**src/rtl/vga_console.sv**
```systemverilog
// Byte-stream text console driving the VGA character buffer write port.
// Define VGA_CONSOLE_CLEAR_ON_RESET_EN to blank the whole buffer after every reset.
module vga_console #(
  parameter  int CHAR_ROWS = 12,
  parameter  int CHAR_COLS = 8,
  localparam int COLS      = 640 / CHAR_COLS,
  localparam int ROWS      = 480 / CHAR_ROWS,
  localparam int AW        = $clog2(COLS * ROWS),
  localparam int CW        = $clog2(COLS),
  localparam int RW        = $clog2(ROWS)
) (
  input  logic          clk,
  input  logic          rst_n,
  input  logic          in_valid,
  output logic          in_ready,
  input  logic [7:0]    in_data,
  output logic          buf_we,
  output logic [AW-1:0] buf_addr,
  output logic [6:0]    buf_data,
  output logic [CW-1:0] cursor_col,
  output logic [RW-1:0] cursor_row
);

  typedef enum logic [1:0] {IDLE, CLR_LINE, CLR_ALL} state_t;

`ifdef VGA_CONSOLE_CLEAR_ON_RESET_EN
  localparam state_t RST_STATE = CLR_ALL;
`else
  localparam state_t RST_STATE = IDLE;
`endif

  localparam logic [AW-1:0] COLS_A    = AW'(COLS);
  localparam logic [AW-1:0] LINE_LAST = AW'(COLS - 1);
  localparam logic [AW-1:0] ALL_LAST  = AW'(COLS * ROWS - 1);
  localparam logic [CW-1:0] COL_LAST  = CW'(COLS - 1);
  localparam logic [RW-1:0] ROW_LAST  = RW'(ROWS - 1);
  localparam logic [6:0]    SPACE     = 7'h20;

  state_t        state, state_nx;
  logic [AW-1:0] cnt, cnt_nx;
  logic [CW-1:0] col_nx, col_dec;
  logic [RW-1:0] row_nx, row_inc;
  logic [AW-1:0] row_base, inc_base, addr_nx;
  logic [6:0]    data_nx;
  logic          we_nx, printable;

  assign in_ready  = (state == IDLE);
  assign row_inc   = (cursor_row == ROW_LAST) ? '0 : cursor_row + RW'(1);
  assign col_dec   = cursor_col - CW'(1);
  assign row_base  = AW'(cursor_row) * COLS_A;
  assign inc_base  = AW'(row_inc) * COLS_A;
  assign printable = (in_data >= 8'h20) && (in_data <= 8'h7e);

  always_ff @(posedge clk or negedge rst_n) begin
    if (!rst_n) begin
      state      <= RST_STATE;
      cnt        <= '0;
      buf_we     <= 1'b0;
      buf_addr   <= '0;
      buf_data   <= '0;
      cursor_col <= '0;
      cursor_row <= '0;
    end else begin
      state      <= state_nx;
      cnt        <= cnt_nx;
      buf_we     <= we_nx;
      buf_addr   <= addr_nx;
      buf_data   <= data_nx;
      cursor_col <= col_nx;
      cursor_row <= row_nx;
    end
  end

  always_comb begin
    state_nx = state;
    cnt_nx   = cnt;
    we_nx    = 1'b0;
    addr_nx  = buf_addr;
    data_nx  = buf_data;
    col_nx   = cursor_col;
    row_nx   = cursor_row;
    unique case (state)
      IDLE: begin
        if (in_valid) begin
          if (printable) begin
            we_nx   = 1'b1;
            addr_nx = row_base + AW'(cursor_col);
            data_nx = in_data[6:0];
            if (cursor_col == COL_LAST) begin
              // character lands on the old row; the new row is blanked next
              col_nx   = '0;
              row_nx   = row_inc;
              cnt_nx   = '0;
              state_nx = CLR_LINE;
            end else begin
              col_nx = cursor_col + CW'(1);
            end
          end else begin
            case (in_data)
              8'h0a: begin
                // first blank of the new row goes out with the accept itself
                col_nx   = '0;
                row_nx   = row_inc;
                we_nx    = 1'b1;
                addr_nx  = inc_base;
                data_nx  = SPACE;
                cnt_nx   = AW'(1);
                state_nx = CLR_LINE;
              end
              8'h0d: col_nx = '0;
              8'h08: begin
                if (cursor_col != '0) begin
                  col_nx  = col_dec;
                  we_nx   = 1'b1;
                  addr_nx = row_base + AW'(col_dec);
                  data_nx = SPACE;
                end
              end
              8'h0c: begin
                col_nx   = '0;
                row_nx   = '0;
                we_nx    = 1'b1;
                addr_nx  = '0;
                data_nx  = SPACE;
                cnt_nx   = AW'(1);
                state_nx = CLR_ALL;
              end
              default: ;
            endcase
          end
        end
      end
      CLR_LINE: begin
        we_nx   = 1'b1;
        addr_nx = row_base + cnt;
        data_nx = SPACE;
        cnt_nx  = cnt + AW'(1);
        if (cnt == LINE_LAST) state_nx = IDLE;
      end
      CLR_ALL: begin
        we_nx   = 1'b1;
        addr_nx = cnt;
        data_nx = SPACE;
        cnt_nx  = cnt + AW'(1);
        if (cnt == ALL_LAST) state_nx = IDLE;
      end
      default: state_nx = IDLE;
    endcase
  end

endmodule

```
**config.mk**
```make
export PLATFORM = ihp-sg13g2
export DESIGN_NAME = vga_console
export DESIGN_NICKNAME = d
export VERILOG_FILES = /design/src/rtl/vga_console.sv
export SDC_FILE = /design/constraint.sdc
export NUM_CORES = 1
export LEC_CHECK = 0
export BUFFER_PORTS_ARGS = -buffer_cell sg13g2_buf_4
export CAP_MARGIN = 40
export CORE_AREA = 24 24 185 188
export DETAILED_ROUTE_END_ITERATION = 10
export DIE_AREA = 0 0 209 212
export SYNTH_ARGS = -nofsm -noshare
export SYNTH_HDL_FRONTEND = slang
export SYNTH_SLANG_ARGS = --single-unit
export TNS_END_PERCENT = 1
```
**constraint.sdc**
```tcl
create_clock -name clk -period 3.5 [get_ports clk]
set_clock_uncertainty 0.1 [all_clocks]
set_input_delay 0.175 -clock clk [delete_from_list [all_inputs] [get_ports clk]]
set_output_delay 0.175 -clock clk [all_outputs]
set_load 0.02 [all_outputs]
```
==> results of run 1 <==
[area by class of cell]
| type | instances | share of cell area (%) |
|---|---|---|
| Clock buffer | 9 | 2.37 |
| Sequential cell | 47 | 25.7 |
| Multi-Input combinational cell | 499 | 56.6 |
| Inverter | 42 | 2.57 |
| Clock inverter | 1 | 0.0608 |
| Timing Repair Buffer | 113 | 12.7 |
[worst min-delay path: stages]
cell and delay (ns):
buf_4 0.06, nand3_1 0.04, o21ai_1 0.04
[cell usage after synthesis (3+ instances only)]
master    instances  share of area (%)
inv_1            41                2.7
a221oi_1         35                6.1
xor2_1            6                1.0
buf_4             5               0.87
buf_1            40                3.5
a21o_1           16                2.4
or2_1             8               0.87
xnor2_1          27                4.7
nor4_1            3               0.39
nand2b_1         15                1.6
buf_8            10                2.8
nand2_1          65                5.6
nor2_1           50                4.3
o21ai_1          91                9.8
buf_2            11                1.2
nor3_1           14                1.5
dfrbpq_1         47                 27
and2_1           12                1.3
nand3_1          32                3.5
a21oi_1          46                5.0
nand4_1          11                1.4
mux2_1            9                1.9
nor4_2            4                1.0
nor2b_1           8               0.87
and3_1            7                1.1
nand3b_1          4               0.61
or3_1             5               0.76
a22oi_1          19                2.5
[path summary, 6_finish.rpt]
check                                          start  slack [ns]                        to
min in group asynchronous                      rst_n        0.11       cnt[10]$_DFFE_PN0P_
max reg2reg                cursor_row[2]$_DFFE_PN0P_        1.32  buf_addr[10]$_DFFE_PN0P_
min reg2reg                  buf_addr[3]$_DFFE_PN0P_        0.19   buf_addr[3]$_DFFE_PN0P_
max in group asynchronous                      rst_n        2.40   buf_data[4]$_DFFE_PN0P_
min                                       in_data[3]        0.07   buf_data[3]$_DFFE_PN0P_
max                        cursor_row[2]$_DFFE_PN0P_        1.32  buf_addr[10]$_DFFE_PN0P_
[power by group]
group / switching [mW] / internal (mW)
combinational: 0.159 / 0.130
sequential: 0.0605 / 0.828
clock: 0.152 / 0.190
[sequential cells by signal, indices dropped and copies added, names as in the netlist]
name,flops
buf_we,1
buf_data,7
state,2
buf_addr,12
cursor_col,7
cursor_row,6
cnt,12
[per-layer routing]
metal   vias up  track usage [%]  wire [um]
Metal1     2450                -          -
Metal3       97             9.51       8970
Metal4        0           0.0493        608
Metal2     2259             13.4       9180
Metal5        -                0          0
[kinds of logic (layout without fill, tap and decap cells)]
logic type	after synthesis	in the layout	synth area share (%)
AND/OR/NAND/NOR	247	247	26.3
buffers and inverters	110	165	12.2
AO/OA/AOI/OAI	208	208	25.9
XOR/XNOR	33	33	5.71
flip-flops	47	47	27.4
multiplexers	11	11	2.42
==> reports/qor.yml, run 1 <==
p_per_area_nw_per_um2: 170
n_tap_cell: 0
ys_seq_area_share_pct: 27.4
synthToLayoutAreaGrowth_pct: 6.77
synthCells: 656
crit_chain: "buf_1 > buf_1 > nor2b_1 > nor2b_1 > nor3_1 > nor4_1 > xnor2_1 > a221oi_1 > o21ai_1 > nand4_1"
vias_per_cell: 6.76
gr-usage-all-layers_pct: 5.63
diodes: 0
dieHeight_um: 212
htree_levels: 3
cts_sinks: 47
grt_pass1_vias: 4739
path_depth: 10
final_area_um2: 8960
synthFlopType: "dfrbpq_1"
min_path_cells: 3
setup_ws_ns: 1.32
multi_input_area_um2: 5070
layout_common_cells: "o21ai_1, buf_1, nand2_1"
dpl_cell_area_um2: 8740
worst_slew_pin_slew_ns: 0.481
hold_class: "in2reg"
drt-pass1-iter-count: 4
synth_seq_cells: 47
fp.coreArea_um2: 25500
worst_ep_required_time_ns: 3.44
period_share_pct: 62.4
place_ws_ns: 1.34
reg2reg_depth: 10
slew_headroom_pct: 80.8
fillers: 1733
max_freq_mhz: 458
total_power_mw: 1.52
p_leak_nw: 1070
postCtsSetupBuffers: 0
rsz0062_at_grt: "false"
antenna_found_initial: 0
timing.hold.ws_ns: 0.0737
final-seq-area_um2: 2300
grt_first_pass_wirelength_um: 30400
maxCapViolations: 0
final_util_pct: 35.1
finalHoldViolations: 0
die-width_um: 209
initial_core_util_pct: 32.9
ant_nets: 0
globalplace.congestion: 0.504
cp-end-kind: "register"
grt_overflow: 0
crit_fanout: 8
synth.distinct_cells: 39
synth_area_um2: 8390
finalSetupTns_ns: 0
crit_type: "reg2reg"
clockBufferDepth: 2
drt_iter0_drc: 343
cp_top_family: "simple AND/OR/NAND/NOR gates"
clk_pin_slew_ns: 0.03
tritoncts: "done"
start_kind: "register"
max_stage_delay_ns: 0.35
final_common_cell: "o21ai_1"
arrival_ns: 2.13
cts-root-buf: "buf_8"
cp.buffers_inverters: 2
post_cts_resized: 0
wl_per_cell_um: 26.4
io_pins: 45
hold_buffers: 0
slowest_stage: "nor4_1"
post-route-min-period_ns: 2.18
drv_fanout: 0
numPortBuffers: 44
clkLatencyLatePin_ns: 0.18
vdd_drop_max_v: 0.00314
slew_violations: 0
finalNonFillerCells: 711
totalWireLength_um: 18800
fin_nets: 723
dieArea_um2: 44300
syn-mean-instance-area_um2: 12.8
grt_max_degree: 9
dr_total_vias: 4806
drc: 0
cts_made_buffers: 9
setup_viol: 0
dp.cells: 701
dp_hpwl_um: 14800
post_route_cells_drive_above_1_share_pct: 9.28
status: "finished, final reports clean"
rows: 42
syn_nets: 667
synth_warnings: 1
Power figures use the tool's default switching activity.
==> inputs of run 2 (changes only) <==
==> constraint.sdc (replaced) <==
create_clock -name clk -period 2.26 [get_ports clk]
set_clock_uncertainty 0.1 [all_clocks]
set_input_delay 0.113 -clock clk [delete_from_list [all_inputs] [get_ports clk]]
set_output_delay 0.113 -clock clk [all_outputs]
set_load 0.02 [all_outputs]
==> run 2 against run 1 <==
Clock power rose by 55%; die area stayed put; worst hold slack got worse by 0.062 ns; worst setup slack worse by 1.1 ns.
==> reports/qor.yml, run 2 (synthesis results as in run 1) <==
worst_ep_required_time_ns: 2.21  # -1.23 ns
dp_hpwl_um: 14900  # +0.92%
max_freq_mhz: 500
vias_per_cell: 6.71  # -0.80%
p_comb_share_pct: 19.2  # +0.2 points
period_share_pct: 88.5
dr_total_vias: 4828  # +0.46%
pwr-share-clk_pct: 22.4  # -0.2 points
drc: 0  # unchanged
drt_iter0_drc: 257  # -25%
reg2reg_slack_ns: 0.35  # -0.97 ns
diodes: 0  # unchanged
finalSetupTns_ns: 0  # unchanged
grt_pass1_vias: 4677  # -1.3%
final_common_cell: "o21ai_1"
final-seq-area_um2: 2300  # unchanged
dpl_cell_area_um2: 8790  # +0.60%
maxCapViolations: 0  # unchanged
r2r-end: "buf_addr[7]$_DFFE_PN0P_"
hold_class: "in2reg"
seq_power_share_pct: 58.4  # about the same
layout_common_cells: "o21ai_1, buf_1, nand2_1"
crit_type: "in2reg"
slew_violations: 0  # unchanged
die-width_um: 209  # unchanged
start_kind: "input port"
slowest_stage: "dlygate4sd3_1"
cts-root-buf: "buf_8"
p_sw_share_pct: 24.5  # +0.035 points
worst_slew_pin_slew_ns: 0.413  # -0.0679 ns
p_leak_nw: 1060  # -0.33%
top_layer_used: "Metal4"
metal3WireLength_um: 9120  # +1.7%
numPortBuffers: 44  # unchanged
drt-metal2-wl_um: 9140  # -0.48%
finalHoldViolations: 0  # unchanged
p_sw_uw: 577  # +55%
fin_nets: 732  # +1.2%
p_int_mw: 1.78  # +55%
cts_made_buffers: 9  # unchanged
slew_headroom_pct: 83.5  # +2.7 points
synthToLayoutAreaGrowth_pct: 7.79
grt_max_degree: 9  # unchanged
htree_levels: 3  # unchanged
dieHeight_um: 212  # unchanged
status: "finished, final reports clean"
clk_pin_slew_ns: 0.03  # about the same
wl_per_cell_um: 26.1  # -1.2%
fp.coreArea_um2: 25500  # unchanged
max_stage_delay_ns: 0.37  # +0.02 ns
crit_chain: "dlygate4sd3_1 > buf_4 > and3_1 > a221oi_1 > nand4_1 > a21o_1 > buf_1 > buf_1 > nor2_1 > nor3_1 > nor3_1 > a21oi_1"
cp-end-kind: "register"
globalplace.congestion: 0.519  # +3.1%
post-route-min-period_ns: 2.00
fillers: 1720  # -0.75%
cts_sinks: 47  # unchanged
multi_input_area_um2: 5070  # unchanged
n_tap_cell: 0  # unchanged
setup_viol: 0  # unchanged
final_area_um2: 9040  # +0.95%
ant_nets: 0  # unchanged
gr-usage-all-layers_pct: 5.54  # -0.086 points
drv_fanout: 0  # unchanged
drt-pass1-iter-count: 4  # unchanged
initial_core_util_pct: 32.9  # unchanged
dieArea_um2: 44300  # unchanged
min_path_cells: 3  # unchanged
post_route_cells_drive_above_1_share_pct: 9.31  # +0.023 points
antenna_found_initial: 0  # unchanged
reg2reg_depth: 9  # -1
rsz0062_at_grt: "false"
rows: 42  # unchanged
worstReg2RegStart: "cursor_row[1]$_DFFE_PN0P_"
holdPathEnd: "buf_data[6]$_DFFE_PN0P_"
grt_first_pass_wirelength_um: 29800  # -1.8%
tritoncts: "done"
p_per_area_nw_per_um2: 261  # +54%
totalWireLength_um: 18800  # about the same
grt_overflow: 0  # unchanged
vdd_drop_max_v: 0.00287  # -8.4%
reg_top3: "buf_addr (12), cnt (12)"
clkLatencyLatePin_ns: 0.18  # about the same
post_cts_resized: 0  # unchanged
crit_fanout: 8  # unchanged
min-delay-start: "in_data[6]"
io_pins: 45  # unchanged
clockBufferDepth: 2  # unchanged
arrival_ns: 1.95  # -0.18 ns
wl_metal4_um: 518  # -15%
[run 2: changes by cell type in the layout (fill, tap and decap cells not counted), sizes merged]
| cell | before | now |
|---|---|---|
| dlygate4sd3 | 0 | 2 |
| buf | 122 | 129 |
[run 2: routing by layer]
layer / up-vias / track usage (%)
Metal5: - / 0
Metal4: 0 / 0.0986
Metal3: 91 / 9.74
Metal2: 2270 / 12.6
Metal1: 2467 / -
[run 2: power by group through the flow]
stage / clock network, mW / registers (mW) / logic [mW]
2_1_floorplan: 0 / 1.36 / 0.318
6_report: 0.530 / 1.38 / 0.453
4_1_cts: 0.540 / 1.38 / 0.458
3_5_place_dp: 0 / 1.39 / 0.454
5_1_grt: 0.575 / 1.39 / 0.504
3_3_place_gp: 0 / 1.39 / 0.450
[run 2: repair_timing]
item                      in CTS  in global routing
setup buffers                  0                  0
hold buffers                   2                  0
hold endpoints to repair       2                  0
[run 2: how the worst max path moves through the flow]
| stage | from | end | cells after the start |
|---|---|---|---|
| 2_1_floorplan | cursor_col[0]$_DFFE_PN0P_ | buf_addr[9]$_DFFE_PN0P_ | 9 |
| 3_3_place_gp | in_data[2] | cursor_row[5]$_DFFE_PN0P_ | 10 |
| 3_5_place_dp | cursor_col[5]$_DFFE_PN0P_ | buf_addr[9]$_DFFE_PN0P_ | 9 |
| 4_1_cts | in_data[4] | cursor_row[5]$_DFFE_PN0P_ | 11 |
| 5_1_grt | in_data[4] | cnt[0]$_DFFE_PN0P_ | 12 |
| 6_report | in_data[4] | cnt[0]$_DFFE_PN0P_ | 12 |
[run 2: final cells by class]
| type | count | area share (%) |
|---|---|---|
| multi-input combinational | 499 | 56.0 |
| sequential | 47 | 25.5 |
| timing repair buffer | 122 | 13.5 |
| inverter | 42 | 2.55 |
| clock buffer | 9 | 2.35 |
| clock inverter | 1 | 0.0602 |
[run 2: per-stage QoR]
stage	utilization [%]	std cells	total power [mW]	setup slack (ns)	hold WS, ns
floorplan	-	656	1.68	0.569	0.110
global placement	34.4	708	1.84	0.404	0.178
detailed placement	34.4	708	1.84	0.409	0.184
CTS	35.4	720	2.38	0.246	0.00247
global route	35.4	720	2.47	0.126	0.0196
finish	35.4	720	2.36	0.261	0.0121
[run 2: worst max-delay path, delay by kind of cell]
family | cells | cell delay (ns)
AO/OA/AOI/OAI | 3 | 0.51
AND/OR/NAND/NOR | 5 | 0.52
buffers and inverters | 4 | 0.82
==> inputs of run 3 (changes only) <==
==> constraint.sdc (replaced) <==
create_clock -name clk -period 2.26 [get_ports clk]
set_clock_uncertainty 0.1 [all_clocks]
set_input_delay 0 -clock clk [delete_from_list [all_inputs] [get_ports clk]]
set_output_delay 0 -clock clk [all_outputs]
set_load 0.02 [all_outputs]
==> run 3 against run 2 <==
Register-to-register slack worse by 0.07 ns; worst hold slack worse by 0.00062 ns; clock-buffer cell count unchanged; sequential power about the same; worst setup slack better by 0.023 ns; clock power down 0.8%; highest routed layer is now Metal5; routed wire length up 0.59%; fmax up 1.2%; combinational power up 2%.
==> reports/qor.yml, run 3 (synthesis results as in run 1) <==
antenna_found_initial: 0  # unchanged
drv_fanout: 0  # unchanged
reg2reg_slack_ns: 0.28  # -0.07 ns
initial_core_util_pct: 32.9  # unchanged
cts-root-buf: "buf_8"
place_ws_ns: 0.335  # -0.0737 ns
status: "finished, final reports clean"
dp_hpwl_um: 15000  # +0.42%
finalHoldViolations: 0  # unchanged
fp.coreArea_um2: 25500  # unchanged
clkLatencyLatePin_ns: 0.17  # about the same
hold_buffers: 6  # +4
start_kind: "register"
clockBufferDepth: 2  # unchanged
tritoncts: "done"
rows: 42  # unchanged
wl_per_cell_um: 26.1  # +0.17%
arrival_ns: 1.90  # -0.05 ns
setup_viol: 0  # unchanged
final_common_cell: "o21ai_1"
rsz0062_at_grt: "false"
grt_pass1_vias: 4749  # +1.5%
period_share_pct: 87.5  # -1.0 points
n_tap_cell: 0  # unchanged
cts_made_buffers: 9  # unchanged
synthToLayoutAreaGrowth_pct: 8.52
dieHeight_um: 212  # unchanged
numPortBuffers: 44  # unchanged
diodes: 0  # unchanged
clk_pin_slew_ns: 0.03  # about the same
r2r-end: "buf_addr[9]$_DFFE_PN0P_"
setup_ws_ns: 0.284  # +0.0229 ns
maxCapViolations: 0  # unchanged
ant_nets: 0  # unchanged
worst_slew_pin_slew_ns: 0.409  # -0.00440 ns
wl_metal4_um: 399  # -23%
crit_fanout: 8  # unchanged
fillers: 1725  # +0.29%
reg2reg_depth: 9  # unchanged
drt-pass1-iter-count: 4  # unchanged
htree_levels: 3  # unchanged
min_path_cells: 4  # +1
slew_violations: 0  # unchanged
io_pins: 45  # unchanged
min-delay-start: "in_data[5]"
drc: 0  # unchanged
timing.hold.ws_ns: 0.0115  # -0.000618 ns
finalSetupTns_ns: 0  # unchanged
drt_iter0_drc: 297  # +16%
cp-end-kind: "register"
holdPathEnd: "buf_data[5]$_DFFE_PN0P_"
slew_headroom_pct: 83.7  # +0.18 points
postCtsSetupBuffers: 0  # unchanged
grt_max_degree: 9  # unchanged
reg_top3: "buf_addr (12), cnt (12)"
hold_class: "in2reg"
vias_per_cell: 6.58  # -1.9%
max_freq_mhz: 506  # +1.2%
vdd_drop_max_v: 0.00327  # +14%
die-width_um: 209  # unchanged
post-route-min-period_ns: 1.98  # -0.0229 ns
fin_nets: 735  # +0.41%
crit_type: "reg2reg"
post_cts_resized: 0  # unchanged
dr_total_vias: 4758  # -1.4%
drt-metal2-wl_um: 9230  # +0.97%
cts_sinks: 47  # unchanged
layout_common_cells: "o21ai_1, buf_1, nand2_1"
dieArea_um2: 44300  # unchanged
p_per_area_nw_per_um2: 260  # -0.48%
post_route_cells_drive_above_1_share_pct: 9.54  # +0.24 points
grt_overflow: 0  # unchanged
metal3WireLength_um: 9230  # +1.2%
dp.cells: 707  # -0.14%
worstReg2RegStart: "cursor_row[1]$_DFFE_PN0P_"
finalNonFillerCells: 723  # +0.42%
grt_first_pass_wirelength_um: 30100  # +0.89%
worst_ep_required_time_ns: 2.18  # -0.03 ns
globalplace.congestion: 0.511  # -1.7%
total_power_mw: 2.36  # +0.20%
p_leak_nw: 1060  # -0.25%
totalWireLength_um: 18900  # +0.59%
gr-usage-all-layers_pct: 5.61  # +0.067 points
## run 3: per-stage QoR
| step | instance area [um2] | utilization (%) |
|---|---|---|
| final | 9100 | 35.7 |
| after detailed placement | 8790 | 34.4 |
| after global placement | 8790 | 34.4 |
| after CTS | 9100 | 35.7 |
| after floorplan | 8390 | - |
| after global routing | 9100 | 35.7 |
## run 3: critical path: stages (launching register included)
cell and delay, ns:
dfrbpq_1 0.26, buf_1 0.20, or2_1 0.16, nand3_1 0.11, and2_1 0.11, a221oi_1 0.30, or3_1 0.18, nand3_1 0.08
a21o_1 0.14, a221oi_1 0.18
## run 3: area by class of cell
type | count | area, um2 | share of cell area [%]
Clock buffer | 9 | 212 | 2.33
Multi-Input combinational cell | 499 | 5070 | 55.7
Sequential cell | 47 | 2300 | 25.3
Clock inverter | 1 | 5.44 | 0.0598
Inverter | 42 | 230 | 2.53
Timing Repair Buffer | 125 | 1290 | 14.1
## run 3: power breakdown
group / switching [mW] / total (mW) / internal [mW]
clock: 0.230 / 0.526 / 0.295
combinational: 0.252 / 0.460 / 0.208
sequential: 0.0957 / 1.38 / 1.28
## run 3: worst max path at each step
| stage | startpoint | endpoint | slack, ns | cells after the start |
|---|---|---|---|---|
| floorplan | cursor_col[0]$_DFFE_PN0P_ | buf_addr[9]$_DFFE_PN0P_ | 0.57 | 9 |
| global route | in_data[2] | cursor_row[4]$_DFFE_PN0P_ | 0.14 | 11 |
| finish | cursor_row[1]$_DFFE_PN0P_ | buf_addr[9]$_DFFE_PN0P_ | 0.28 | 9 |
| global placement | cursor_row[1]$_DFFE_PN0P_ | buf_addr[9]$_DFFE_PN0P_ | 0.36 | 9 |
| detailed placement | cursor_col[0]$_DFFE_PN0P_ | cursor_row[4]$_DFFE_PN0P_ | 0.33 | 9 |
| CTS | in_data[2] | cursor_row[4]$_DFFE_PN0P_ | 0.29 | 11 |
## run 3: metal layers
| layer | up-vias | GRT usage, % | share of wire, % |
|---|---|---|---|
| Metal2 | 2192 | 13.1 | 49 |
| Metal5 | - | 0 | 0.15 |
| Metal4 | 2 | 0 | 2.1 |
| Metal3 | 89 | 9.70 | 49 |
| Metal1 | 2475 | - | - |
